File: config.mk
export PLATFORM = ihp-sg13g2
export DESIGN_NAME = writeback_stage
export DESIGN_NICKNAME = d
export VERILOG_FILES = /design/src/rtl/alu_pkg.sv /design/src/rtl/pipe_reg.sv /design/src/rtl/reg_bank.sv /design/src/rtl/writeback_stage.sv
export SDC_FILE = /design/constraint.sdc
export NUM_CORES = 1
export LEC_CHECK = 0
export BUFFER_PORTS_ARGS = -buffer_cell sg13g2_buf_2
export CAP_MARGIN = 0
export CORE_UTILIZATION = 30
export DETAILED_ROUTE_END_ITERATION = 8
export GPL_TIMING_DRIVEN = 0
export PLACE_DENSITY = 0.44
export SYNTH_ARGS = -nofsm -noshare
export SYNTH_HDL_FRONTEND = slang
export SYNTH_HIERARCHICAL = 1
export SYNTH_SLANG_ARGS = --single-unit
File: constraint.sdc
create_clock -name clk -period 1.6 [get_ports clk]
set_input_delay 0.32 -clock clk [delete_from_list [all_inputs] [get_ports clk]]
set_output_delay 0.32 -clock clk [all_outputs]
set_load 0.01 [all_outputs]
File: src/rtl/alu_pkg.sv
// Shared constants for the ALU / writeback pipeline: datapath sizing and ALU op encodings.
package alu_pkg;

  localparam int DATA_W   = 16;
  localparam int ADR_W    = 3;
  localparam int NUM_REGS = 2 ** ADR_W;

  localparam logic [3:0] COP_ADD = 4'b0000;
  localparam logic [3:0] COP_SUB = 4'b0001;
  localparam logic [3:0] COP_AND = 4'b0010;
  localparam logic [3:0] COP_IMM = 4'b0011;
  localparam logic [3:0] COP_OR  = 4'b0100;
  localparam logic [3:0] COP_XOR = 4'b0101;
  localparam logic [3:0] COP_SHL = 4'b0110;
  localparam logic [3:0] COP_SHR = 4'b0111;

  function automatic logic cop_writes_reg(input logic [3:0] cop);
    return cop inside {COP_ADD, COP_SUB, COP_AND, COP_IMM, COP_OR, COP_XOR, COP_SHL, COP_SHR};
  endfunction

endpackage

File: src/rtl/pipe_reg.sv
// Generic enable-driven pipeline register with asynchronous active-low reset to zero.
module pipe_reg #(
  parameter int W = 8
) (
  input  logic         clk,
  input  logic         rst_n,
  input  logic         en,
  input  logic [W-1:0] d,
  output logic [W-1:0] q
);

  logic [W-1:0] data_d;
  logic [W-1:0] data_q;

  always_comb begin
    data_d = data_q;
    if (en) data_d = d;
  end

  always_ff @(posedge clk or negedge rst_n) begin
    if (!rst_n) data_q <= '0;
    else        data_q <= data_d;
  end

  assign q = data_q;

endmodule

File: src/rtl/reg_bank.sv
// Register bank: one synchronous write port, two combinational read ports, async clear.
module reg_bank
  import alu_pkg::*;
(
  input  logic              clk,
  input  logic              rst_n,
  input  logic              wr_en,
  input  logic [ADR_W-1:0]  wr_adr,
  input  logic [DATA_W-1:0] wr_data,
  input  logic [ADR_W-1:0]  rd_adr_a,
  input  logic [ADR_W-1:0]  rd_adr_b,
  output logic [DATA_W-1:0] rd_data_a,
  output logic [DATA_W-1:0] rd_data_b
);

  logic [DATA_W-1:0] mem_d [NUM_REGS];
  logic [DATA_W-1:0] mem_q [NUM_REGS];

  // Entry 0 is an ordinary register; there is no hardwired zero.
  always_comb begin
    for (int i = 0; i < NUM_REGS; i++) mem_d[i] = mem_q[i];
    if (wr_en) mem_d[wr_adr] = wr_data;
  end

  always_ff @(posedge clk or negedge rst_n) begin
    if (!rst_n) begin
      for (int i = 0; i < NUM_REGS; i++) mem_q[i] <= '0;
    end else begin
      for (int i = 0; i < NUM_REGS; i++) mem_q[i] <= mem_d[i];
    end
  end

  assign rd_data_a = mem_q[rd_adr_a];
  assign rd_data_b = mem_q[rd_adr_b];

endmodule

File: src/rtl/writeback_stage.sv
// Writeback stage: latches ALU results, commits them to the register bank, serves two read ports.
// Define WB_BYPASS_EN to forward the pending write to the read ports in the same cycle.
module writeback_stage
  import alu_pkg::*;
(
  input  logic              clk,
  input  logic              reset,
  input  logic              enable,
  input  logic [DATA_W-1:0] alu_result,
  input  logic              OVF,
  input  logic [ADR_W-1:0]  destReg_adr,
  input  logic              we,
  input  logic [ADR_W-1:0]  regA_adr,
  input  logic [ADR_W-1:0]  regB_adr,
  input  logic              clear_ovf,
  output logic [DATA_W-1:0] regA,
  output logic [DATA_W-1:0] regB,
  output logic              ovf_sticky,
  output logic              wb_valid,
  output logic [ADR_W-1:0]  wb_adr
);

  localparam int LATCH_W = DATA_W + ADR_W + 1;

  logic [DATA_W-1:0] wb_data_q;
  logic [ADR_W-1:0]  wb_adr_q;
  logic              wb_we_q;
  logic [DATA_W-1:0] bank_a;
  logic [DATA_W-1:0] bank_b;
  logic              ovf_d;
  logic              ovf_q;

  pipe_reg #(.W(LATCH_W)) u_wb_latch (
    .clk   (clk),
    .rst_n (reset),
    .en    (enable),
    .d     ({alu_result, destReg_adr, we}),
    .q     ({wb_data_q, wb_adr_q, wb_we_q})
  );

  // Commit ignores enable: during a stall the held value is simply rewritten.
  reg_bank u_bank (
    .clk       (clk),
    .rst_n     (reset),
    .wr_en     (wb_we_q),
    .wr_adr    (wb_adr_q),
    .wr_data   (wb_data_q),
    .rd_adr_a  (regA_adr),
    .rd_adr_b  (regB_adr),
    .rd_data_a (bank_a),
    .rd_data_b (bank_b)
  );

`ifdef WB_BYPASS_EN
  assign regA = (wb_we_q && (wb_adr_q == regA_adr)) ? wb_data_q : bank_a;
  assign regB = (wb_we_q && (wb_adr_q == regB_adr)) ? wb_data_q : bank_b;
`else
  assign regA = bank_a;
  assign regB = bank_b;
`endif

  // A captured overflow takes priority over a same-cycle clear.
  always_comb begin
    ovf_d = ovf_q;
    if (enable && OVF) ovf_d = 1'b1;
    else if (clear_ovf) ovf_d = 1'b0;
  end

  always_ff @(posedge clk or negedge reset) begin
    if (!reset) ovf_q <= 1'b0;
    else        ovf_q <= ovf_d;
  end

  assign ovf_sticky = ovf_q;
  assign wb_valid   = wb_we_q;
  assign wb_adr     = wb_adr_q;

endmodule
After elaboration in Yosys (flattened, before gate mapping)
Cells that the tools add are included.
Widths: inputs -> output; s select.

operators by class
  magnitude comparators = 4
  mux-type cells = 11
  bitwise logic cells = 3
  reductions and logical operators = 3

operators with widths
  cell                count
  $bwmux 128          1
  $bmux 16 s3         2
  $mux 16             5
  $demux 16 s3        1
  $ge 4x4->1 const B  3
  $not 3->4           3
  $lt 4x1->1 const B  1
  $logic_and 1x1->1   2
  $mux 1              2
  $reduce_bool 2->1   1

word-level totals
  bits in registers = 149
  input bits = 31
  output and inout port bits = 37
  word-level logic and storage cells = 31

Logic depth before layout (Yosys ltp)
Gate-level depths: netlist (run 1).

  word-level depth = 6
  depth in mapped cells = 5

Cells and area by module
Netlist (run 1), hierarchy kept.

by module, submodules not included
  module           instances  cells each  area each (µm²)  sequential area each (µm²)
  reg_bank         1          418         12530.2          6270.6
  pipe_reg         1          42          1433.4           979.8
  writeback_stage  1          3           70.8             49.0

Worst setup path before layout (run 1)
OpenSTA, ideal clock, no wires.

  path kind = input-to-output
  start point = input regA_adr[2]
  end point = output regA[0]
  data arrival time = 0.891 ns
  data required time = 1.280 ns
  path slack = 0.389 ns
  stages on the path = 4
  cell sequence = buf_4 > buf_8 > mux4_1 > mux2_1

on the way
  cells in the longest elaborated chain, start to end = 4

ends and longest elaborated chain
  what                                         RTL line               RTL
  start, declared                              writeback_stage.sv:13  input logic [ADR_W-1:0] regA_adr,
  $not 3->4 (not written as such)              reg_bank.sv:33         assign rd_data_a = mem_q[rd_adr_a];
  $bmux 16 s3                                  reg_bank.sv:33
  $mux 16 (not written as such) (2 in series)  reg_bank.sv:33
  end, declared                                writeback_stage.sv:16  output logic [DATA_W-1:0] regA,

No other way between the ends. The select of a mux whose other input is x is not followed.

Worst setup path after layout (run 1)
  start point = input regA_adr[2]
  end point = output regA[4]

The elaborated chain is that of the path after synthesis.

==> flow_results.org, run 1 <==
** Power and ir drop
- Cell Int Power :: 11.7 mW
- Power density cells :: 884 nW/um^2
- Leak pwr :: around 2000 nW
- Maximum vdd ir drop :: 0.0137 V
- In this run, the combinational gates consume between 10% and 20% of the power.
- Share of power burned in the clock network :: 29.4%
- In this run the power spent charging and discharging nets is about 3.0 mW.
- Power share of the sequential group :: between 50% and 60%
- Switching share of power :: 20.1%

** Synthesis
- FF+latch count, synth :: 149
- Counting instances in the post-synthesis netlist gives the leading cell types as mux2_1, dfrbpq_1, mux4_1, buf_8.
- Number of distinct library cells after synthesis :: 19
- Area share of the largest cell type after synthesis :: approximately 52%
- Ranking of synthesized cells by area :: dfrbpq_1, mux2_1, mux4_1
- Count of yosys warnings during synthesis :: 5
- Mapped Nets :: just under 500
- Post-synthesis average cell area :: between 30 and 40 um^2
- Cell count after synthesis :: 463
- Of all cell types, the one taking the most synthesized area is dfrbpq_1.
- In the post-synthesis netlist, the cell with the most instances is mux2_1.
- Mapped cell area :: 14,000 um^2
- Post-synthesis sequential area ratio :: 52.0%
- For this run, the leading register cell type out of synthesis is dfrbpq_1.

** Worst hold path
- Worst hold path class :: input port to flip-flop

** Run status
- The run finished, with violations left.
- Failing checks :: max-fanout violations

** Timing
- The max-slew violation count is 0.
- Final hold analysis gives a worst-case slack of 0.132 ns.
- Headroom to the max-slew limit came out at 82.6%.
- For this run, the top clock speed supported by timing is 645 MHz.
- Setup slack on the critical path of the routed design comes to about 0.049 ns.
- Worst Tran Pin Value :: 0.435 ns
- Pins over their fanout limit :: 1
- Worst-case clock skew :: 0.0126 ns
- The final count of hold timing violations is 0.
- Setup violations remaining at the end of the flow were counted as 0.
- The worst path needs 1.55 ns of the cycle, external delays included.
- Ratio of final minimum period to clock period :: 97.0%

** Finish
- For this run, the post-layout net count is about 660.
- Post-layout util :: a little over a third
- Ratio of cells with drive above 1 in the final layout :: 28.8%
- 0 antenna diodes ended up in the layout.
- Area taken by multi-input logic gates :: 5890 um^2
- Filler Cells Inserted :: ~2,700
- Relative to the synthesized area, the layout overhead comes to 18.5%.
- Sequential cell area in the final layout :: 7300 um^2

** Route
- Number of nets with antenna violations after routing :: 0
- Drt pass-1 iters :: 4
- After detailed routing, the number of remaining DRC violations is 0.
- Iter 0 DRT Violations :: 215
- Detailed routing inserted a total of 4,541 vias.
- Detail-routed net length per standard cell :: around 51 um
- Post-detailed-route via-to-cell ratio :: 7.17
- Routed Wire Length :: approximately 32,000 um

** CTS
- After clock tree synthesis, the setup repair step added 0 buffers.
- Buffers inserted to repair hold after CTS numbered 0.
- CTS-repair resized insts :: 20
- Skew-Pair Late Insertion Delay :: 0.38 ns
- The H-tree generated during clock tree synthesis spans 5 levels.
- The longest clock path from root to sink contains 3 buffers.
- The tree is rooted in a buf_8.
- Clock transition at the register clock pins on the worst setup and hold paths after CTS :: 0.03 ns
- Clock tree synthesis found a total of 149 sinks.
- Clock tree synthesis inserted a total of 49 buffers.
- TritonCTS built the clock tree.

** Floorplanning
- Measured along the y axis, the die boundary spans around 250 um.
- The floorplan step defined a core boundary enclosing 45,700 um^2.
- Measured along the x axis, the die boundary spans 251 um.
- The floorplan step defined a die boundary enclosing 63,100 um^2.
- Once the floorplan was initialized, standard cells occupied 30.7% of the core.
- The design received a total of 0 well taps at floorplan.
- The initialized floorplan defines 56 standard-cell rows.
- Number of placed I/O pins :: 68

** Global routing
- For this run, the total global-route usage over all layers was measured as 6.95%.
- Wire length of the first global-routing pass :: around 47,000 um
- Sum of overflow across all layers after global routing :: 0
- Initial antenna violation count :: 0
- Entering global routing, the biggest net connects 17 pins.
- The number of global-route vias before repair was between 5,000 and 6,000.

** Critical path
- WS Path Type :: input port to output port
- Across all register-to-register paths, the minimum setup slack is ~0.23 ns.
- The worst setup path is captured at an output port.
- Data arrives at the worst endpoint at 1.23 ns.
- STA classifies the critical path startpoint as an input port.
- Along the worst path, the maximum fanout reaches 8.
- Worst EP required :: 1.28 ns

** Place
- Timing analysis after detailed placement gives a worst setup slack of -0.324 ns.
- At the end of routability-driven placement, the weighted congestion stood at ~0.48.
- Number of port buffers :: 61
- Detailed placement finished with a half-perimeter wire length of 23,600 um.

** Flow run
- The tool flagged a number of max-cap violations equal to 0.
==> kinds of logic after synthesis <==
kind of cell	after synthesis	share of synthesized area (%)
compound gates	1	0.0905
simple gates	15	0.995
flops	149	52.0
mux	244	40.9
buf+inv	54	6.05
==> worst max-delay path: stages <==
cell,delay [ns]
buf_4,0.11
buf_8,0.10
buf_4,0.17
mux4_1,0.27
mux2_1,0.16
buf_2,0.10
==> sequential cells by signal (all words and copies together), names as in the netlist <==
signal,cells
u_wb_latch/q,20
ovf_sticky,1
u_bank/mem_q,128
==> through the flow <==
stage	instances	TNS [ns]	power (mW)	instance area [um^2]
5_1_grt	633	-0.000226	15.3	16600
6_report	633	0	14.7	16600
2_1_floorplan	463	0	9.42	14000
3_5_place_dp	573	-8.72	10.4	14900
4_1_cts	633	0	14.8	16600
3_3_place_gp	524	-121.62	10.3	14600
==> layout make-up <==
type	count	share of cell area, %
clock buffers	49	9.05
clock inverters	11	0.360
plain buffers	54	5.11
repair buffers	110	6.19
flip-flops and latches	149	43.9
multi-input cells	260	35.4
==> power by group through the flow <==
stage          clock network, mW  registers, mW  logic [mW]
2_1_floorplan                  0           7.41        2.01
3_3_place_gp                   0           7.59        2.69
3_5_place_dp                   0           7.65        2.77
4_1_cts                     4.36           7.61        2.80
5_1_grt                     4.57           7.75        2.97
6_report                    4.33           7.62        2.76
==> routing by layer <==
metal   wire length [um]  part of all wire [%]  vias up  track usage (%)
Metal1                 -                     -     2282                -
Metal2             16900                    52     2226             16.5
Metal3             15100                    47       33             11.6
Metal4               314                  0.97        0            0.117
Metal5                 0                     0        -                0
==> layout by cell type, fill, tap and decap left out, types with 2 or more instances in the layout <==
cell and count:
nor2_1 5, dfrbpq_1 149, mux4_1 64, mux2_2 16, mux2_1 164, buf_8 55
nand2b_1 2, buf_4 10, buf_16 19, inv_1 11, buf_1 51, buf_2 78
nand2b_2 2
==> path summary, 6_finish.rpt <==
path / depth (start not counted) / start / end
setup reg to reg: 6 / u_wb_latch/q[1] / u_bank/mem_q[29]
min in group asynchronous: 2 / reset / u_bank/mem_q[84]
setup / recovery: 6 / regA_adr[2] / regA[4]
hold reg to reg: 1 / u_wb_latch/q[14] / u_wb_latch/q[14]
hold / removal: 2 / alu_result[13] / u_wb_latch/q[17]
max in group asynchronous: 5 / reset / u_bank/mem_q[92]
No activity file was read; power rests on OpenSTA's default activity.
==> run 2, diff against run 1 <==
==> constraint.sdc (replaced) <==
create_clock -name clk -period 1.6 [get_ports clk]
set_input_delay 0.32 -clock clk [delete_from_list [all_inputs] [get_ports clk]]
set_output_delay 0.32 -clock clk [all_outputs]
set_load 0.02 [all_outputs]
==> flow_results.org, run 2 (synthesis results as in run 1) <==
** Critical path
- Largest stage delay on the critical path :: 0.20 ns (-0.07 ns)
- Flop2flop setup slack :: 0.23 ns (about the same)
- Worst flop-to-flop path endpoint :: u_bank/mem_q[73]
- The startpoint identified for the worst register-to-register timing path is u_wb_latch/q[3].
- The arrival time of data at the critical path endpoint is 1.23 ns (about the same).
- Peak fanout along the critical path :: 8 (unchanged)
- CP Cell Sequence :: buf_2 > buf_2 > buf_2 > mux4_1 > mux2_1 > buf_2
- For this design, the slowest cell found on the critical path is buf_2.
- Type of destination of the critical path :: output port
- Critical path startpoint category :: input port
- The kind of cell with the highest combined delay along the critical path is buffers and inverters.
- Worst EP required :: 1.28 ns (about the same)
- Most repeated library cell on the critical path :: buf_2
- WS Path Type :: input port to output port
- Worst reg2reg path depth :: 6 (unchanged)
- Crit path buf inv count :: 4 (unchanged)

** Finish
- The post-route non-filler standard cell count is 633 (unchanged).
- Most common library cell in the layout ignoring fill and taps :: mux2_1
- Number of diodes :: 0 (unchanged)
- Number of nets at the end of the flow :: 655 (unchanged)
- Largest register by flop count :: u_bank/mem_q
- Layout Area Growth over Synthesis :: 18.7%
- In the layout the commonest cells are mux2_1, dfrbpq_1, buf_2.
- The final design utilization came to 36.4% (+0.055 points).
- Ratio of cells with drive above 1 in the final layout :: 28.8% (unchanged)
- The final design instance area without fill was 16,700 um^2 (+0.15%).
- The flip-flop count of the largest register, all copies and words added is 128 (unchanged).

** Floorplanning
- Die area :: 63,100 um^2 (unchanged)
- Die width :: 251 um (unchanged)
- The height of the die was 251 um (unchanged).
- The core area was 45,700 um^2 (unchanged).
- N_taps :: 0 (unchanged)
- The number of core rows was 56 (unchanged).
- Effective utilization at floorplan :: 30.7% (unchanged)
- The number of top-level pins was 68 (unchanged).

** Global routing
- The number of global-route vias before repair was 5,233 (-0.038%).
- Wire length of the first global-routing pass :: 46,700 um (about the same)
- The initial antenna violation count came to 0 (unchanged).
- Sum of overflow across all layers after global routing :: 0 (unchanged)
- The maximum number of pins on one net before global-route repair was 17 (unchanged).
- Overall global routing resource usage :: 6.96% (about the same)

** Timing
- Setup repair after global routing left no endpoint under its margin.
- The achievable clock frequency is 644 MHz (about the same).
- The final critical-path share of the clock period is 97.0% (about the same).
- Slew margin rel. :: 83.9% (+1.3 points)
- The actual slew at the worst max-slew pin was 0.404 ns (-0.0315 ns).
- The final count of hold timing violations came to 0 (unchanged).
- Final setup fails :: 0 (unchanged)
- Worst-case clock skew :: 0.0123 ns (-0.000286 ns)
- Pins over their fanout limit :: 1 (unchanged)
- Final Slew Violations :: 0 (unchanged)
- The clock period minus worst slack is 1.55 ns (+0.000495 ns).

** Route
- Detail-routed net length per standard cell :: 51.2 um (+0.26%)
- Routed Wire Length :: 32,400 um (+0.26%)
- The via count of the routed design came to 4,554 (+0.29%).
- Number of nets with antenna violations after routing :: 0 (unchanged)
- The violation count after the first detailed-routing iteration is 207 (-3.7%).
- Highest routed metal layer :: Metal5
- The first-pass iteration count of the detailed router was 4 (unchanged).
- The number of design rule violations left after detail routing came to 0 (unchanged).
- The amount of wire on Metal3 after detailed routing was 15,000 um (-0.83%).
- The sum of routed wire segments on Metal2 was 17,000 um (+0.46%).
- The average vias per placed instance was 7.19 (+0.29%).
- The routed wire length on Metal4 was 283 um (-9.9%).

** CTS
- Clock tree from TritonCTS :: built
- Max Buffers Root-to-Sink :: 3 (unchanged)
- # clock sinks :: 149 (unchanged)
- Cts bufs inserted :: 49 (unchanged)
- Skew-Pair Late Insertion Delay :: 0.38 ns (about the same)
- In this run the clock root is driven by a buf_8.
- The depth of the CTS H-tree came to 5 (unchanged).
- Hold-fix buffer count after cts :: 0 (unchanged)
- The clock-pin transition on the worst setup and hold timing paths came to 0.03 ns (about the same).

** Run status
- Run status :: finished with violations
- The checks that failed: max-fanout violations.

** Place
- The total placed cells including tap cells came to 573 (unchanged).
- Detailed placer's ending HPWL :: 23,600 um (unchanged)
- The area after detailed placement came to 14,900 um^2 (unchanged).
- Final weighted congestion of routability-driven global placement :: 0.479 (unchanged)
- The number of I/O port buffers is 61 (unchanged).

** Power and ir drop
- Leak pwr :: 1960 nW (about the same)
- Power density cells :: 892 nW/um^2 (+0.85%)
- Maximum vdd ir drop :: 0.0137 V (+0.19%)

** Worst hold path
- The worst hold path cell count is 2 (unchanged).
- End point of the most critical hold path :: u_wb_latch/q[17]
- Worst hold path class :: input port to flip-flop
- Source of the worst hold timing path :: alu_result[13]

** Flow run
- The total of max-cap violations is 0 (unchanged).
run 2: cell types whose count changed in the layout (fill, tap and decap cells not counted):
cell	delta
buf_4	+2
buf_8	+1
buf_2	-3
run 2: area by class of cell:
class	count	area, um^2
clock buffer	49	1500
buffer	54	849
fill	2736	29100
sequential	149	7300
timing repair buffer	110	1050
clock inverter	11	59.9
multi-input combinational	260	5890
run 2: where the power goes:
group	internal, mW	switching (mW)
clock network	2.98	1.33
logic	1.83	1.08
registers	6.93	0.686
run 2: metal layers:
| layer | vias to the layer above | global-route usage (%) |
|---|---|---|
| Metal1 | 2285 | - |
| Metal2 | 2234 | 16.5 |
| Metal3 | 33 | 11.6 |
| Metal4 | 2 | 0.117 |
| Metal5 | - | 0 |
run 2: how the worst max path moves through the flow:
| stage | startpoint | to | depth (start not counted) |
|---|---|---|---|
| floorplan | regA_adr[2] | regA[0] | 4 |
| global placement | reset | u_bank/mem_q[12] | 1 |
| detailed placement | regA_adr[2] | regA[4] | 6 |
| CTS | regA_adr[1] | regA[4] | 6 |
| global route | regA_adr[1] | regA[4] | 6 |
| finish | regA_adr[1] | regA[4] | 6 |
run 2: per-stage QoR:
stage	TNS [ns]	total power [mW]	worst slack, ns	hold slack, ns
after detailed placement	-9.14	10.6	-0.337	0.308
after CTS	0	14.9	0.00333	0.102
final	0	14.9	0.0483	0.132
after floorplan	0	9.57	0.355	0.297
after global routing	0	15.4	0.00714	0.0722
after global placement	-121.62	10.4	-0.902	0.307
run 2: worst reg2reg max path: stages (launching register included):
cell and delay, ns:
dfrbpq_1 0.22, nand2b_1 0.12, nor2_1 0.08, buf_4 0.16, buf_8 0.11, buf_1 0.31, mux2_1 0.24
run 2: what timing repair did:
item,4_1_cts,5_1_grt
gates resized for setup,21,11
endpoints found under the hold margin,0,0
setup buffers,0,0
endpoints found under the setup margin,31,14
